**config.mk**
```make
export PLATFORM = ihp-sg13g2
export DESIGN_NAME = scale_sequencer
export DESIGN_NICKNAME = d
export VERILOG_FILES = /design/src/rtl/scale_sequencer.sv
export SDC_FILE = /design/constraint.sdc
export NUM_CORES = 1
export LEC_CHECK = 0
export ABC_CLOCK_PERIOD_IN_PS = 1100
export BUFFER_PORTS_ARGS = -buffer_cell sg13g2_buf_2
export CORE_AREA = 20 20 83 86
export CTS_CLUSTER_DIAMETER = 120
export DETAILED_ROUTE_END_ITERATION = 16
export DIE_AREA = 0 0 103 106
export PLACE_DENSITY = 0.6
export SLEW_MARGIN = 0
export SYNTH_ARGS = -nofsm -noshare
export SYNTH_HDL_FRONTEND = slang
export SYNTH_SLANG_ARGS = --single-unit
```
**constraint.sdc**
```tcl
create_clock -name clk_i -period 1.1 [get_ports clk_i]
set_input_delay 0.055 -clock clk_i [delete_from_list [all_inputs] [get_ports clk_i]]
set_output_delay 0.055 -clock clk_i [all_outputs]
set_load 0.02 [all_outputs]
```
**src/rtl/scale_sequencer.sv**
```systemverilog
// scale_sequencer: iterative power-of-two scaler that closes the loop around
// an external combinational x2 / /2 stage. A job captures a signed operand,
// a direction and a step count, then runs one stage step per clock with
// saturation to N bits after every step. The final value is presented with a
// one-cycle done pulse and a sticky overflow flag.

module scale_sequencer #(
  parameter int N  = 4,  // operand/result width, must match the stage
  parameter int CW = 3   // step-count width
) (
  input  logic          clk_i,
  input  logic          reset_i,      // synchronous, active-high
  input  logic          start_i,
  input  logic [N-1:0]  operand_i,
  input  logic          dir_i,        // 0 = divide by 2, 1 = multiply by 2
  input  logic [CW-1:0] count_i,
  output logic [N-1:0]  stage_a_o,
  output logic          stage_sel_o,
  input  logic [N+1:0]  stage_ans_i,
  output logic          busy_o,
  output logic          done_o,
  output logic [N-1:0]  result_o,
  output logic          ovf_o
);

  typedef enum logic [1:0] {
    ST_IDLE = 2'd0,
    ST_RUN  = 2'd1,
    ST_DONE = 2'd2
  } state_t;

  // Saturation rails expressed at the stage's N+2-bit width.
  localparam logic signed [N+1:0] SAT_MAX = {3'b000, {(N-1){1'b1}}};
  localparam logic signed [N+1:0] SAT_MIN = {3'b111, {(N-1){1'b0}}};
  localparam logic [CW-1:0]       REM_ONE = {{(CW-1){1'b0}}, 1'b1};
  localparam logic [CW-1:0]       REM_ZERO = {CW{1'b0}};

  // Clamp an N+2-bit stage result into the signed N-bit range.
  function automatic logic [N-1:0] sat_fn(input logic signed [N+1:0] x);
    if (x > SAT_MAX) begin
      sat_fn = SAT_MAX[N-1:0];
    end else if (x < SAT_MIN) begin
      sat_fn = SAT_MIN[N-1:0];
    end else begin
      sat_fn = x[N-1:0];
    end
  endfunction

  // True when the stage result lies outside the signed N-bit range.
  function automatic logic oor_fn(input logic signed [N+1:0] x);
    oor_fn = (x > SAT_MAX) || (x < SAT_MIN);
  endfunction

  state_t        state_q, state_d;
  logic [N-1:0]  val_q,   val_d;
  logic          dir_q,   dir_d;
  logic [CW-1:0] rem_q,   rem_d;
  logic          ovf_q,   ovf_d;
  logic          busy_q,  busy_d;
  logic          done_q,  done_d;

  logic signed [N+1:0] ans_s;

  assign ans_s = $signed(stage_ans_i);

  // Next-state and datapath update for the IDLE/RUN/DONE sequencer.
  always_comb begin
    state_d = state_q;
    val_d   = val_q;
    dir_d   = dir_q;
    rem_d   = rem_q;
    ovf_d   = ovf_q;

    case (state_q)
      ST_IDLE: begin
        if (start_i) begin
          val_d = operand_i;
          dir_d = dir_i;
          rem_d = count_i;
          ovf_d = 1'b0;
          if (count_i != REM_ZERO) begin
            state_d = ST_RUN;
          end else begin
            state_d = ST_DONE;
          end
        end else begin
          // Hold: result and ovf keep the previous job's values.
          state_d = ST_IDLE;
        end
      end

      ST_RUN: begin
        // The stage sees val_q/dir_q this cycle; its answer is fed back.
        val_d = sat_fn(ans_s);
        rem_d = rem_q - REM_ONE;
        ovf_d = ovf_q | oor_fn(ans_s);
        if (rem_q == REM_ONE) begin
          state_d = ST_DONE;
        end else begin
          state_d = ST_RUN;
        end
      end

      ST_DONE: begin
        // start is deliberately not looked at here.
        state_d = ST_IDLE;
      end

      default: begin
        state_d = ST_IDLE;
      end
    endcase

    // Status flags are registered off the next state so they line up
    // exactly with the state they describe.
    busy_d = (state_d != ST_IDLE);
    done_d = (state_d == ST_DONE);
  end

  // State, datapath and status registers with synchronous reset priority.
  always_ff @(posedge clk_i) begin
    if (reset_i) begin
      state_q <= ST_IDLE;
      val_q   <= {N{1'b0}};
      dir_q   <= 1'b0;
      rem_q   <= REM_ZERO;
      ovf_q   <= 1'b0;
      busy_q  <= 1'b0;
      done_q  <= 1'b0;
    end else begin
      state_q <= state_d;
      val_q   <= val_d;
      dir_q   <= dir_d;
      rem_q   <= rem_d;
      ovf_q   <= ovf_d;
      busy_q  <= busy_d;
      done_q  <= done_d;
    end
  end

  assign stage_a_o   = val_q;
  assign stage_sel_o = dir_q;
  assign result_o    = val_q;
  assign ovf_o       = ovf_q;
  assign busy_o      = busy_q;
  assign done_o      = done_q;

  scale_sequencer_chk u_chk (
    .clk_i   (clk_i),
    .reset_i (reset_i),
    .busy_i  (busy_q),
    .done_i  (done_q)
  );

endmodule

// Protocol properties of the sequencer's status outputs.
module scale_sequencer_chk (
  input logic clk_i,
  input logic reset_i,
  input logic busy_i,
  input logic done_i
);

  // done is only ever seen while the block reports busy.
  a_done_busy : assert property (@(posedge clk_i) disable iff (reset_i)
    done_i |-> busy_i);

  // done is a single-cycle pulse.
  a_done_pulse : assert property (@(posedge clk_i) disable iff (reset_i)
    done_i |=> !done_i);

endmodule

```
# After elaboration in Yosys (flattened, before gate mapping)
# Index checks and enable logic that the tools add are counted.
dict set report op_classes {
  bitwise 1
  reduce_logical 7
  magnitude_cmp 2
  n_mux 12
  addsub 1
  eq_ne 4
}
# cell count
set op_table {}
lappend op_table {{2-to-1 mux 4 bit} 3}
lappend op_table {{one-hot mux 4 bit (2 select lines)} 1}
lappend op_table {{greater-than comparator 6 x 4 -> 1 bit (second input constant)} 1}
lappend op_table {{< comparator 6 x 4 -> 1 bit (second input constant)} 1}
lappend op_table {{2-to-1 mux 2 bit} 3}
lappend op_table {{one-hot mux 3 bit (2 select lines)} 1}
lappend op_table {{one-hot mux 2 bit (2 select lines)} 1}
lappend op_table {{AND reduction 2 bit} 2}
lappend op_table {{nonzero test 2 bit} 2}
lappend op_table {{== test 3 x 1 -> 1 bit (second input constant)} 1}
lappend op_table {{2-to-1 mux 3 bit} 1}
lappend op_table {{nonzero test 3 bit} 1}
lappend op_table {{subtractor 3 x 1 -> 3 bit (second input constant)} 1}
lappend op_table {{== test 2 x 1 -> 1 bit (second input constant)} 1}
lappend op_table {{== test 2 bit (second input constant)} 1}
lappend op_table {{zero test 2 bit} 1}
lappend op_table {{!= test 2 bit (second input constant)} 1}
lappend op_table {{one-hot mux 1 bit (2 select lines)} 1}
lappend op_table {{logical OR 1 bit} 1}
lappend op_table {{2-to-1 mux 1 bit} 1}
lappend op_table {{bitwise OR 1 bit} 1}
dict set report word_totals {
  reg_bits 13
  inputBits 17
  word_cells 34
  out_inout_bits 12
}

# Longest topological paths before layout
# Gate-level depths: netlist of the first run.
dict set report depth {
  word_depth 5
  ltp_mapped 5
  depth_no_buf 4
}

# Worst setup path before layout of the first run
# Ideal clock, no wire load.
dict set report synth_timing {
  path_type {reg2reg}
  from {register state_q[1]}
  to {register val_q[0] (netlist: result_o[0])}
  synth_period_minus_slack_ns 0.823
  stages_incl_launch_ff 5
  n_path_buf 0
  setup_ns 0.138
  required_time_ns 0.962
  path_slack_ns 0.277
  arrival_ns 0.685
  path_cell_list {dfrbpq_1 -> nand2b_2 -> a21oi_2 -> o21ai_1 -> a221oi_1}
}
dict set report synth_via {
  elab_chain_len 3
  elab_cells_between_ends 6
  cone_classes {2 x eq/ne; 1 x mux; 3 x reduce/logical}
}
# item line_no
set synth_lines {}
lappend synth_lines {{start, declared} 54} ;# state_t state_q, state_d;
lappend synth_lines {{start signal, assigned} 131} ;# state_q <= state_d;
lappend synth_lines {{== test 2 x 1 -> 1 bit or zero test 2 bit (tied branches)} 74} ;# case (state_q)
lappend synth_lines {{nonzero test 2 bit (no source line) or != test 2 bit (tied branches)} n/a}
lappend synth_lines {{AND reduction 2 bit (no source line)} n/a}
lappend synth_lines {{end signal, assigned} 124} ;# val_q <= {N{1'b0}};
lappend synth_lines {{end signal, assigned} 132} ;# val_q <= val_d;
lappend synth_lines {{end, declared} 55} ;# logic [N-1:0] val_q, val_d;
# Parallel ways exist; a longest one is shown, timed or not.
# A chain may end at the register's enable or synchronous reset.

# Worst setup path after layout of the first run
# Ends and elaborated chain as after synthesis.

==> metrics.txt, run 1 <==
# TYPE chip_impl_metric gauge
chip_impl_metric{name="synth_seq_cells",unit=""} 12
chip_impl_info{name="cts_root_buf",value="buf_2"} 1
chip_impl_info{name="yosysMostFrequentCell",value="dfrbpq_1"} 1
chip_impl_metric{name="postRouteAntennaNets",unit=""} 0
chip_impl_metric{name="design_area",unit="sq um"} 1555
chip_impl_info{name="setup.worst_path.start_class",value="flop"} 1
chip_impl_metric{name="drt-vias-per-instance",unit=""} 5.353
chip_impl_metric{name="floorplan.initialDensity",unit=""} 0.3346
chip_impl_metric{name="clk_pin_slew_worst_paths",unit="ns"} 0.07
chip_impl_metric{name="count_of_distinct_cell_types_in_the_synthesized_netlist",unit=""} 24
chip_impl_metric{name="core.rowCount",unit=""} 16
chip_impl_metric{name="fin_hold_ws",unit="ns"} 0.05986
chip_impl_metric{name="route.vias.total",unit=""} 637
chip_impl_metric{name="final_hold_vios",unit=""} 0
chip_impl_metric{name="drc_violation_count_after_routing",unit=""} 0
chip_impl_metric{name="final_setup_violation_count",unit=""} 0
chip_impl_metric{name="synthToLayoutAreaGrowth",unit="%"} 23.13
chip_impl_metric{name="cts_post_setup_buffers_inserted",unit=""} 0
chip_impl_metric{name="placed_cell_area",unit="sq um"} 1528
chip_impl_metric{name="syn-instance-count",unit=""} 81
chip_impl_metric{name="cellPowerDensity",unit="nW/um^2"} 632.5
chip_impl_metric{name="max_cap_violations",unit=""} 0
chip_impl_metric{name="finalClockSkew",unit="ns"} 0.0007218
chip_impl_metric{name="post_cts_resized",unit=""} 0
chip_impl_info{name="run_status",value="complete, no violations"} 1
chip_impl_metric{name="core_region_area",unit="sq um"} 3774
chip_impl_metric{name="clk-insertion-delay-late",unit="ns"} 0.16
chip_impl_metric{name="final.min_clock_period",unit="ns"} 0.9011
chip_impl_metric{name="critical_path_peak_fanout",unit=""} 8
chip_impl_metric{name="critical_path.max_stage_delay",unit="ns"} 0.29
chip_impl_metric{name="tapcell.inserted",unit=""} 0
chip_impl_info{name="worst_r2r_startpoint",value="state_q[1]"} 1
chip_impl_info{name="setup.worst_path.end",value="result_o[0]"} 1
chip_impl_metric{name="diodes",unit=""} 0
chip_impl_metric{name="number_of_buffers_added_by_the_clock_tree_synthesis_step",unit=""} 3
chip_impl_metric{name="largest_net_degree_at_the_start_of_global_routing",unit=""} 9
chip_impl_metric{name="ys_warnings",unit=""} 1
chip_impl_metric{name="die-height",unit="um"} 106
chip_impl_info{name="path_class",value="reg2reg"} 1
chip_impl_metric{name="dp_hpwl",unit="um"} 2228
chip_impl_info{name="setup.worst_path.start",value="state_q[1]"} 1
chip_impl_metric{name="worst-endpoint-arrival",unit="ns"} 0.93
chip_impl_metric{name="antenna_found_initial",unit=""} 0
chip_impl_info{name="critical_path.cell_chain",value="inv_4, o21ai_1, buf_1, a21oi_1, a221oi_1"} 1
chip_impl_metric{name="detailedRoute.firstPassIterationCount",unit=""} 4
chip_impl_metric{name="max-vdd-ir-drop",unit="mV"} 1.982
chip_impl_info{name="synth_top_cells_by_count",value="12 x dfrbpq_1, 9 x a21oi_1, 8 x nor2_1, 7 x inv_1, 6 x o21ai_1"} 1
chip_impl_info{name="r2r-end",value="result_o[0]"} 1
chip_impl_info{name="synth_top_cells_by_area",value="dfrbpq_1 47%, a21oi_1 6.5%, a221oi_1 4.6%"} 1
chip_impl_metric{name="numClockSinks",unit=""} 12
chip_impl_metric{name="worst_ep_required_time",unit="ns"} 1.13
chip_impl_metric{name="cts.path.max_buffers",unit=""} 2
chip_impl_info{name="crit_slowest_cell",value="dfrbpq_1"} 1
chip_impl_metric{name="global_route.usage.total",unit=""} 0.03516
chip_impl_metric{name="number_of_global_route_vias_before_repair",unit=""} 654
chip_impl_metric{name="synth-seq-area-share",unit=""} 0.4656
chip_impl_metric{name="cts-htree-levels",unit=""} 1
chip_impl_info{name="hold_class",value="in2reg"} 1
chip_impl_metric{name="gp_routability_congestion",unit=""} 0.4611
chip_impl_metric{name="share_of_post_route_cells_with_drive_strength_above_1",unit=""} 0.2857
chip_impl_info{name="yosys.area.top_type",value="dfrbpq_1"} 1
chip_impl_info{name="grt_setup_unrepaired",value="false"} 1
chip_impl_metric{name="report.final.slew_viol_count",unit=""} 0
chip_impl_metric{name="reg2reg_depth",unit=""} 5
chip_impl_info{name="cts_tree",value="done"} 1
chip_impl_metric{name="worst-r2r-setup-slack",unit="ns"} 0.20
chip_impl_metric{name="detailedRoute.firstIterationViolations",unit=""} 9
chip_impl_metric{name="top_level_port_count",unit=""} 29
chip_impl_metric{name="synth_area_per_cell",unit="sq um"} 15.59
chip_impl_metric{name="total_leakage_power",unit="nW"} 143.0
chip_impl_metric{name="final_cell_count_no_fill",unit=""} 119
chip_impl_metric{name="fanout_violations",unit=""} 0
chip_impl_metric{name="gr-total-overflow",unit=""} 0
chip_impl_metric{name="final_core_utilization",unit=""} 0.4120
chip_impl_metric{name="fp.dieW",unit="um"} 103
chip_impl_metric{name="die_area",unit="sq um"} 10920
chip_impl_metric{name="timing.setup.tns",unit="ns"} 0
chip_impl_metric{name="portBuffers",unit=""} 28
chip_impl_metric{name="ctsHoldBuffers",unit=""} 0
chip_impl_metric{name="syn-cell-area",unit="sq um"} 1263
chip_impl_metric{name="worst_pin_slew",unit="ns"} 0.2347
chip_impl_metric{name="total_number_of_nets_in_the_final_design",unit=""} 138
chip_impl_info{name="synthFlopType",value="dfrbpq_1"} 1
chip_impl_metric{name="wl",unit="um"} 2610
chip_impl_metric{name="achievable-frequency",unit="MHz"} 1110
chip_impl_metric{name="synth_largest_type_area_fraction",unit=""} 0.4656
chip_impl_metric{name="slew_headroom",unit=""} 0.9064
chip_impl_metric{name="portion_of_the_clock_cycle_consumed_by_the_worst_path_in_the_final_layout",unit=""} 0.8192
chip_impl_metric{name="grt_first_pass_wirelength",unit="um"} 4176
chip_impl_info{name="crit_path_end_kind",value="flop"} 1
chip_impl_metric{name="placed_cells_incl_taps",unit=""} 116
chip_impl_metric{name="wire_per_inst",unit="um"} 21.93
## layout by cell type (no fill, tap or decap)
master / n
buf_2: 31
dfrbpq_1: 12
tiehi: 12
a21oi_1: 9
nor2_1: 8
inv_1: 7
o21ai_1: 6
a221oi_1: 4
nand2_1: 4
or3_1: 3
nor2b_1: 3
a22oi_1: 3
buf_1: 3
nand3_1: 2
nor3_1: 2
nor4_1: 2
and2_1: 2
inv_4: 1
nand3b_1: 1
a21o_1: 1
nand2b_2: 1
a21oi_2: 1
mux2_1: 1
## report_power, final
group | switching [W] | total, W | internal (W)
registers | 0.0000257 | 0.000663 | 0.000637
clock network | 0.0000848 | 0.000140 | 0.0000546
logic | 0.000101 | 0.000181 | 0.0000803
total | 0.000211 | 0.000983 | 0.000772
## registers in the layout, summed over array words and instances (netlist names)
register / cells
rem_q: 3
busy_o: 1
stage_sel_o: 1
ovf_o: 1
result_o: 4
state_q: 2
## worst min path at each step
stage,slack [ns],depth (start not counted),to,startpoint
6_report,0.06,2,rem_q[0],reset_i
5_1_grt,0.05,3,stage_sel_o,dir_i
4_1_cts,0.05,2,rem_q[0],reset_i
3_5_place_dp,0.24,2,rem_q[0],reset_i
3_3_place_gp,0.23,3,stage_sel_o,dir_i
2_1_floorplan,0.11,1,result_o[2],reset_i
## kinds of logic (layout without fill, tap and decap cells)
group,count (synthesis),count (layout),synth area share
multiplexers,1,1,0.01437
other,1,12,0.005748
buffers and inverters,15,42,0.1106
AND/OR/NAND/NOR,28,28,0.2026
flip-flops,12,12,0.4656
AO/OA/AOI/OAI,24,24,0.2011
## stage by stage
step	setup slack (ns)	total power (W)
floorplan	0.2769	0.0007990
global placement	0.2075	0.0008532
detailed placement	0.1964	0.0008571
CTS	0.1664	0.0009971
global route	0.08084	0.001034
finish	0.1989	0.0009835
## critical path: cells and delay by family, from the launching register on
| family | cells | cell delay [ns] |
|---|---|---|
| flip-flops | 1 | 0.29 |
| AO/OA/AOI/OAI | 3 | 0.25 |
| buffers and inverters | 2 | 0.22 |
## routing by layer
metal / vias to the layer above / GRT usage / wire length, um / part of all wire
Metal4: 0 / 0 / 10 / 0.0038
Metal5: - / 0 / 0 / 0
Metal2: 279 / 0.1062 / 1654 / 0.63
Metal1: 354 / - / - / -
Metal3: 4 / 0.04411 / 945 / 0.36
## cell type report
| type | instances | area, sq um |
|---|---|---|
| Fill cell | 250 | 2219 |
| Clock buffer | 3 | 27.22 |
| Timing Repair Buffer | 31 | 275.8 |
| Tie cell | 12 | 87.09 |
| Sequential cell | 12 | 587.9 |
| Multi-Input combinational cell | 53 | 528.0 |
| Inverter | 8 | 48.99 |
No activity file was read; power rests on OpenSTA's default activity.
==> run 2, diff against run 1 <==
--- a/config.mk
+++ b/config.mk
@@ -5,13 +5,13 @@
 export SDC_FILE = /design/constraint.sdc
 export NUM_CORES = 1
 export LEC_CHECK = 0
-export ABC_CLOCK_PERIOD_IN_PS = 1100
+export ABC_CLOCK_PERIOD_IN_PS = 800
 export BUFFER_PORTS_ARGS = -buffer_cell sg13g2_buf_2
 export CORE_AREA = 20 20 83 86
 export CTS_CLUSTER_DIAMETER = 120
 export DETAILED_ROUTE_END_ITERATION = 16
 export DIE_AREA = 0 0 103 106
-export PLACE_DENSITY = 0.6
+export PLACE_DENSITY = 0.62
 export SLEW_MARGIN = 0
 export SYNTH_ARGS = -nofsm -noshare
 export SYNTH_HDL_FRONTEND = slang
==> constraint.sdc (replaced) <==
create_clock -name clk_i -period 0.8 [get_ports clk_i]
set_input_delay 0.04 -clock clk_i [delete_from_list [all_inputs] [get_ports clk_i]]
set_output_delay 0.04 -clock clk_i [all_outputs]
set_load 0.02 [all_outputs]
==> run 2 against run 1 <==
Against the previous run:
- the flow now finishes with violations (setup timing)
- final area increased by 7.7%
- cell count increased by 9.2%
- sequential share of layout area decreased by 2.5 points
- critical endpoint is now result_o[2]
- largest power group unchanged
==> metrics.txt, run 2 (same netlist as run 1, synthesis figures left out) <==
# TYPE chip_impl_metric gauge
chip_impl_metric{name="worst-endpoint-arrival",unit="ns"} 0.85
chip_impl_info{name="run_status",value="complete, but fails checks"} 1
chip_impl_metric{name="die_area",unit="sq um"} 10920
chip_impl_metric{name="core.rowCount",unit=""} 16
chip_impl_info{name="cts_root_buf",value="buf_2"} 1
chip_impl_metric{name="timing.setup.tns",unit="ns"} -0.03024
chip_impl_info{name="setup.worst_path.start_class",value="flop"} 1
chip_impl_metric{name="max-vdd-ir-drop",unit="mV"} 5.766
chip_impl_metric{name="final_setup_violation_count",unit=""} 3
chip_impl_metric{name="final_hold_vios",unit=""} 0
chip_impl_info{name="hold_class",value="in2reg"} 1
chip_impl_metric{name="drc_violation_count_after_routing",unit=""} 0
chip_impl_metric{name="final_cell_count_no_fill",unit=""} 130
chip_impl_info{name="path_class",value="reg2reg"} 1
chip_impl_metric{name="final_core_utilization",unit=""} 0.4438
chip_impl_metric{name="largest_reg_flops",unit=""} 4
chip_impl_metric{name="netSwitchingPower",unit="W"} 0.0003032
chip_impl_metric{name="wl",unit="um"} 2670
chip_impl_metric{name="total_leakage_power",unit="nW"} 136.9
chip_impl_metric{name="dp_hpwl",unit="um"} 2265
chip_impl_info{name="violations",value="setup timing"} 1
chip_impl_metric{name="die-height",unit="um"} 106
chip_impl_metric{name="number_of_global_route_vias_before_repair",unit=""} 692
chip_impl_metric{name="design_area",unit="sq um"} 1675
chip_impl_info{name="cts_tree",value="done"} 1
chip_impl_metric{name="placed_cell_area",unit="sq um"} 1604
chip_impl_metric{name="grt_first_pass_wirelength",unit="um"} 4161
chip_impl_metric{name="detailedRoute.firstIterationViolations",unit=""} 26
chip_impl_info{name="grt_setup_unrepaired",value="true"} 1
chip_impl_metric{name="route.vias.total",unit=""} 668
chip_impl_metric{name="gr-total-overflow",unit=""} 0
chip_impl_metric{name="portBuffers",unit=""} 28
chip_impl_metric{name="max_cap_violations",unit=""} 0
chip_impl_metric{name="number_of_buffers_added_by_the_clock_tree_synthesis_step",unit=""} 3
chip_impl_metric{name="critical_path_peak_fanout",unit=""} 6
chip_impl_metric{name="floorplan.initialDensity",unit=""} 0.3346
chip_impl_metric{name="postLayoutSetupSlackWorst",unit="ns"} -0.01677
chip_impl_metric{name="detailedRoute.firstPassIterationCount",unit=""} 4
chip_impl_info{name="mostFrequentLayoutCells",value="31 x buf_2, 12 x tiehi, 12 x buf_1"} 1
chip_impl_metric{name="clockPowerShare",unit=""} 0.151
chip_impl_metric{name="portion_of_the_clock_cycle_consumed_by_the_worst_path_in_the_final_layout",unit=""} 1.021
chip_impl_metric{name="sequential_cell_fraction_of_total_power",unit=""} 0.645
chip_impl_metric{name="postRouteAntennaNets",unit=""} 0
chip_impl_metric{name="share_of_post_route_cells_with_drive_strength_above_1",unit=""} 0.3000
chip_impl_metric{name="cts-htree-levels",unit=""} 1
chip_impl_metric{name="fin_hold_ws",unit="ns"} 0.03736
chip_impl_info{name="layout_commonest_cell",value="buf_2"} 1
chip_impl_metric{name="cts.path.max_buffers",unit=""} 2
chip_impl_metric{name="largest_net_degree_at_the_start_of_global_routing",unit=""} 9
chip_impl_metric{name="final.min_clock_period",unit="ns"} 0.8168
chip_impl_metric{name="placed_cells_incl_taps",unit=""} 124
chip_impl_metric{name="fanout_violations",unit=""} 0
chip_impl_metric{name="worst_pin_slew",unit="ns"} 0.2083
chip_impl_metric{name="slew_headroom",unit=""} 0.9169
chip_impl_metric{name="fp.dieW",unit="um"} 103
chip_impl_metric{name="cellPowerDensity",unit="nW/um^2"} 843.2
chip_impl_metric{name="antenna_found_initial",unit=""} 0
chip_impl_metric{name="fill_cells",unit=""} 246
chip_impl_metric{name="drt-vias-per-instance",unit=""} 5.138
chip_impl_metric{name="clk-insertion-delay-late",unit="ns"} 0.17
chip_impl_metric{name="diodes",unit=""} 0
chip_impl_metric{name="achievable-frequency",unit="MHz"} 1224
chip_impl_metric{name="wire_per_inst",unit="um"} 20.54
chip_impl_metric{name="power.switching_fraction",unit=""} 0.2147
chip_impl_metric{name="ctsHoldBuffers",unit=""} 0
chip_impl_metric{name="finalClockSkew",unit="ns"} 0.001023
chip_impl_metric{name="tapcell.inserted",unit=""} 0
chip_impl_metric{name="report.final.slew_viol_count",unit=""} 0
chip_impl_metric{name="synthToLayoutAreaGrowth",unit="%"} 32.61
chip_impl_metric{name="worst_ep_required_time",unit="ns"} 0.83
chip_impl_metric{name="global_route.usage.total",unit=""} 0.03564
chip_impl_metric{name="gp_routability_congestion",unit=""} 0.4689
chip_impl_info{name="crit_path_end_kind",value="flop"} 1
chip_impl_metric{name="core_region_area",unit="sq um"} 3774
chip_impl_metric{name="numClockSinks",unit=""} 12
chip_impl_metric{name="pint",unit="W"} 0.001109
chip_impl_metric{name="comb_power_share",unit=""} 0.204
chip_impl_metric{name="top_level_port_count",unit=""} 29
chip_impl_metric{name="clk_pin_slew_worst_paths",unit="ns"} 0.07
chip_impl_metric{name="total_number_of_nets_in_the_final_design",unit=""} 148
## run 2: changes by cell type in the layout (fill, tap and decap cells not counted), sizes merged
cell  delta
buf     +11
## run 2: final cells by class
class / instances / area [sq um] / share of cell area
sequential: 12 / 591.5 / 0.3532
multi-input combinational: 53 / 531.6 / 0.3174
timing repair buffer: 41 / 381.0 / 0.2275
tie: 12 / 87.09 / 0.05200
inverter: 8 / 48.99 / 0.02925
clock buffer: 4 / 34.47 / 0.02059
## run 2: worst max-delay path, cell delays in order, from the launching register on
cell and delay, ns:
dfrbpq_2 0.23, buf_8 0.08, nand2b_2 0.06, a21oi_2 0.09, o21ai_1 0.07, a221oi_1 0.14
## run 2: timing repair
action / in CTS / in global routing
pin swaps: 0 / 4
setup endpoints to repair: 7 / 8
setup buffers: 0 / 2
resized for setup: 3 / 1
## run 2: per-stage QoR
stage | setup slack [ns] | total power [W]
floorplan | 0.02569 | 0.001099
global placement | -0.01119 | 0.001198
detailed placement | -0.02015 | 0.001200
CTS | 0.002068 | 0.001417
global route | -0.08722 | 0.001484
finish | -0.01677 | 0.001412
## run 2: worst paths after layout
check | start | to | slack, ns | depth (start not counted)
worst max-delay path | state_q[0] | result_o[2] | -0.02 | 5
worst min-delay path | dir_i | stage_sel_o | 0.04 | 3
worst max register to register | state_q[0] | result_o[2] | -0.02 | 5
worst min register to register | stage_sel_o | stage_sel_o | 0.31 | 2
## run 2: power groups by stage
stage	clock network [W]	registers (W)	logic, W
6_report	0.000213	0.000911	0.000288
5_1_grt	0.000250	0.000915	0.000319
4_1_cts	0.000229	0.000909	0.000280
3_5_place_dp	0	0.000925	0.000276
3_3_place_gp	0	0.000923	0.000275
2_1_floorplan	0	0.000937	0.000162
## run 2: routing by layer
metal | routed length (um) | part of all wire | vias up | track usage
Metal1 | - | - | 376 | -
Metal2 | 1632 | 0.61 | 277 | 0.1044
Metal3 | 997 | 0.37 | 15 | 0.04707
Metal4 | 39 | 0.015 | 0 | 0
Metal5 | 0 | 0 | - | 0
==> run 3, diff against run 2 <==
--- a/config.mk
+++ b/config.mk
@@ -5,13 +5,14 @@
 export SDC_FILE = /design/constraint.sdc
 export NUM_CORES = 1
 export LEC_CHECK = 0
-export ABC_CLOCK_PERIOD_IN_PS = 800
+export ABC_AREA = 1
+export ABC_CLOCK_PERIOD_IN_PS = 1000
 export BUFFER_PORTS_ARGS = -buffer_cell sg13g2_buf_2
 export CORE_AREA = 20 20 83 86
 export CTS_CLUSTER_DIAMETER = 120
 export DETAILED_ROUTE_END_ITERATION = 16
 export DIE_AREA = 0 0 103 106
-export PLACE_DENSITY = 0.62
+export PLACE_DENSITY = 0.59
 export SLEW_MARGIN = 0
 export SYNTH_ARGS = -nofsm -noshare
 export SYNTH_HDL_FRONTEND = slang
==> constraint.sdc (replaced) <==
create_clock -name clk_i -period 1 [get_ports clk_i]
set_input_delay 0.05 -clock clk_i [delete_from_list [all_inputs] [get_ports clk_i]]
set_output_delay 0.05 -clock clk_i [all_outputs]
set_load 0.02 [all_outputs]
==> run 3 against run 2 <==
Against the previous run:
- synthesized cell count rose by 7.4%
- clock skew is 0.0048 ns higher
- critical path type unchanged
- non-clock buffer count fell by 11
- the flow now finishes without violations
- critical path depth rose by 1
==> metrics.txt, run 3 <==
# TYPE chip_impl_metric gauge
chip_impl_metric{name="largest_net_degree_at_the_start_of_global_routing",unit=""} 9
chip_impl_metric{name="total_number_of_nets_in_the_final_design",unit=""} 146
chip_impl_metric{name="largest_reg_flops",unit=""} 4
chip_impl_metric{name="clockPowerShare",unit=""} 0.142
chip_impl_metric{name="grt_first_pass_wirelength",unit="um"} 4140
chip_impl_metric{name="dp_hpwl",unit="um"} 2184
chip_impl_metric{name="tapcell.inserted",unit=""} 0
chip_impl_metric{name="clk_pin_slew_worst_paths",unit="ns"} 0.07
chip_impl_metric{name="count_of_distinct_cell_types_in_the_synthesized_netlist",unit=""} 17
chip_impl_info{name="setup.worst_path.end",value="result_o[2]"} 1
chip_impl_metric{name="syn-cell-area",unit="sq um"} 1225
chip_impl_metric{name="worst-r2r-setup-slack",unit="ns"} 0.16
chip_impl_info{name="cts_tree",value="done"} 1
chip_impl_metric{name="cts_post_setup_buffers_inserted",unit=""} 0
chip_impl_metric{name="final.min_clock_period",unit="ns"} 0.8450
chip_impl_metric{name="numClockSinks",unit=""} 12
chip_impl_info{name="worst_r2r_startpoint",value="state_q[0]"} 1
chip_impl_metric{name="ys_warnings",unit=""} 1
chip_impl_metric{name="postRouteAntennaNets",unit=""} 0
chip_impl_metric{name="antenna_found_initial",unit=""} 0
chip_impl_metric{name="synth-seq-area-share",unit=""} 0.4800
chip_impl_info{name="setup.worst_path.start",value="state_q[0]"} 1
chip_impl_info{name="cell_repeated_most_along_the_worst_path",value="nand2_1"} 1
chip_impl_metric{name="drc_violation_count_after_routing",unit=""} 0
chip_impl_info{name="crit_slowest_cell",value="dfrbpq_1"} 1
chip_impl_metric{name="total_leakage_power",unit="nW"} 141.3
chip_impl_metric{name="cts-htree-levels",unit=""} 1
chip_impl_metric{name="worst-endpoint-arrival",unit="ns"} 0.90
chip_impl_metric{name="detailedRoute.firstIterationViolations",unit=""} 16
chip_impl_metric{name="ctsHoldBuffers",unit=""} 0
chip_impl_metric{name="number_of_global_route_vias_before_repair",unit=""} 677
chip_impl_metric{name="die-height",unit="um"} 106
chip_impl_metric{name="synth_area_per_cell",unit="sq um"} 14.08
chip_impl_metric{name="portBuffers",unit=""} 28
chip_impl_metric{name="design_area",unit="sq um"} 1571
chip_impl_info{name="yosys.area.top_type",value="dfrbpq_1"} 1
chip_impl_metric{name="worst_pin_slew",unit="ns"} 0.1759
chip_impl_info{name="layout_commonest_cell",value="buf_2"} 1
chip_impl_metric{name="wire_per_inst",unit="um"} 20.35
chip_impl_info{name="run_status",value="complete, no violations"} 1
chip_impl_metric{name="core_region_area",unit="sq um"} 3774
chip_impl_info{name="path_class",value="reg2reg"} 1
chip_impl_metric{name="pint",unit="W"} 0.0008467
chip_impl_metric{name="critical_path_peak_fanout",unit=""} 6
chip_impl_metric{name="cellPowerDensity",unit="nW/um^2"} 691.7
chip_impl_metric{name="power.switching_fraction",unit=""} 0.2208
chip_impl_info{name="synthFlopType",value="dfrbpq_1"} 1
chip_impl_info{name="crit_path_end_kind",value="flop"} 1
chip_impl_metric{name="wl",unit="um"} 2585
chip_impl_metric{name="global_route.usage.total",unit=""} 0.03564
chip_impl_metric{name="post_cts_resized",unit=""} 0
chip_impl_metric{name="synth_largest_type_area_fraction",unit=""} 0.4800
chip_impl_metric{name="worst_ep_required_time",unit="ns"} 1.05
chip_impl_metric{name="critical_path.max_stage_delay",unit="ns"} 0.25
chip_impl_metric{name="synth_seq_cells",unit=""} 12
chip_impl_metric{name="reg2reg_depth",unit=""} 6
chip_impl_metric{name="clk-insertion-delay-late",unit="ns"} 0.17
chip_impl_metric{name="drt-vias-per-instance",unit=""} 4.858
chip_impl_info{name="critical_path.cell_chain",value="inv_4, nor2_2, nor2b_2, nand2_1, nand2_1, a21oi_1"} 1
chip_impl_metric{name="timing.setup.tns",unit="ns"} 0
chip_impl_metric{name="finalClockSkew",unit="ns"} 0.005852
chip_impl_metric{name="top_level_port_count",unit=""} 29
chip_impl_metric{name="portion_of_the_clock_cycle_consumed_by_the_worst_path_in_the_final_layout",unit=""} 0.8450
chip_impl_info{name="min-delay-start",value="dir_i"} 1
chip_impl_metric{name="share_of_post_route_cells_with_drive_strength_above_1",unit=""} 0.3386
chip_impl_info{name="synth_top_cells_by_count",value="14 x nand2_1, 12 x dfrbpq_1, 11 x a21oi_1, 8 x o21ai_1, 7 x nor2_1"} 1
chip_impl_metric{name="sequential_cell_fraction_of_total_power",unit=""} 0.664
chip_impl_info{name="setup.worst_path.start_class",value="flop"} 1
chip_impl_metric{name="netSwitchingPower",unit="W"} 0.0002399
chip_impl_metric{name="max-vdd-ir-drop",unit="mV"} 5.874
chip_impl_metric{name="fill_cells",unit=""} 256
chip_impl_metric{name="detailedRoute.firstPassIterationCount",unit=""} 4
chip_impl_metric{name="die_area",unit="sq um"} 10920
chip_impl_info{name="cts_root_buf",value="buf_2"} 1
chip_impl_metric{name="number_of_buffers_added_by_the_clock_tree_synthesis_step",unit=""} 3
chip_impl_metric{name="synthToLayoutAreaGrowth",unit="%"} 28.30
chip_impl_metric{name="final_setup_violation_count",unit=""} 0
chip_impl_metric{name="fp.dieW",unit="um"} 103
chip_impl_metric{name="achievable-frequency",unit="MHz"} 1183
chip_impl_metric{name="slew_headroom",unit=""} 0.9299
chip_impl_metric{name="syn-instance-count",unit=""} 87
chip_impl_info{name="synth_top_cells_by_area",value="dfrbpq_1 48%, nand2_1 8.3%, a21oi_1 8.1%"} 1
chip_impl_metric{name="gr-total-overflow",unit=""} 0
chip_impl_metric{name="gp_routability_congestion",unit=""} 0.5123
chip_impl_metric{name="floorplan.initialDensity",unit=""} 0.3245
chip_impl_metric{name="placed_cell_area",unit="sq um"} 1544
chip_impl_info{name="grt_setup_unrepaired",value="false"} 1
chip_impl_metric{name="cts.path.max_buffers",unit=""} 2
chip_impl_metric{name="report.final.slew_viol_count",unit=""} 0
chip_impl_metric{name="fanout_violations",unit=""} 0
chip_impl_metric{name="core.rowCount",unit=""} 16
chip_impl_info{name="hold_class",value="in2reg"} 1
chip_impl_info{name="mostFrequentLayoutCells",value="31 x buf_2, 14 x nand2_1, 12 x dfrbpq_1, 12 x tiehi, 11 x a21oi_1"} 1
chip_impl_metric{name="route.vias.total",unit=""} 617
chip_impl_metric{name="final_hold_vios",unit=""} 0
chip_impl_info{name="yosysMostFrequentCell",value="nand2_1"} 1
chip_impl_info{name="r2r-end",value="result_o[2]"} 1
chip_impl_metric{name="diodes",unit=""} 0
chip_impl_metric{name="comb_power_share",unit=""} 0.194
chip_impl_metric{name="max_cap_violations",unit=""} 0
## run 3: cells by family (layout without fill, tap and decap cells)
| group | Yosys count | after routing | synth area share |
|---|---|---|---|
| compound gates | 20 | 20 | 0.1496 |
| other cells | 1 | 12 | 0.005926 |
| simple gates | 41 | 41 | 0.2874 |
| flops | 12 | 12 | 0.4800 |
| buf+inv | 13 | 42 | 0.07704 |
## run 3: critical path: cells and delay by family, from the launching register on
| kind | cells | cell delay, ns |
|---|---|---|
| AOI/OAI and AO/OA | 1 | 0.06 |
| buffers and inverters | 1 | 0.04 |
| DFF | 1 | 0.25 |
| and+or+nand+nor | 4 | 0.37 |
## run 3: stage by stage
step / total power, W / util / worst slack (ns) / hold WS, ns / cells
2_1_floorplan: 0.0008639 / - / 0.2310 / 0.1027 / 98
3_3_place_gp: 0.0009438 / 0.4091 / 0.1882 / 0.2186 / 124
3_5_place_dp: 0.0009471 / 0.4091 / 0.1791 / 0.2290 / 124
4_1_cts: 0.001104 / 0.4163 / 0.1536 / 0.04163 / 127
5_1_grt: 0.001146 / 0.4163 / 0.05172 / 0.04582 / 127
6_report: 0.001087 / 0.4163 / 0.1550 / 0.04828 / 127
## run 3: area by class of cell
| type | instances | area, sq um | share of cell area |
|---|---|---|---|
| inverter | 9 | 65.32 | 0.04157 |
| timing repair buffer | 30 | 268.5 | 0.1709 |
| tie | 12 | 87.09 | 0.05543 |
| multi-input combinational | 61 | 535.2 | 0.3406 |
| clock buffer | 3 | 27.22 | 0.01732 |
| sequential | 12 | 587.9 | 0.3741 |
## run 3: power by group through the flow
stage / combinational [W] / clock, W / sequential, W
final: 0.000210 / 0.000155 / 0.000722
after global placement: 0.000211 / 0 / 0.000733
after CTS: 0.000213 / 0.000170 / 0.000721
after detailed placement: 0.000212 / 0 / 0.000735
after floorplan: 0.000117 / 0 / 0.000747
after global routing: 0.000237 / 0.000187 / 0.000723
## run 3: how the worst min path moves through the flow
stage / endpoint / slack, ns / depth (start not counted)
2_1_floorplan: ovf_o / 0.10 / 1
3_3_place_gp: stage_sel_o / 0.22 / 3
3_5_place_dp: stage_sel_o / 0.23 / 3
4_1_cts: stage_sel_o / 0.04 / 3
5_1_grt: stage_sel_o / 0.05 / 3
6_report: stage_sel_o / 0.05 / 3
## run 3: per-layer routing
layer / global-route usage / vias to the layer above / routed length (um)
Metal5: 0 / - / 0
Metal3: 0.06254 / 4 / 1361
Metal2: 0.08276 / 259 / 1218
Metal4: 0 / 0 / 5
Metal1: - / 354 / -
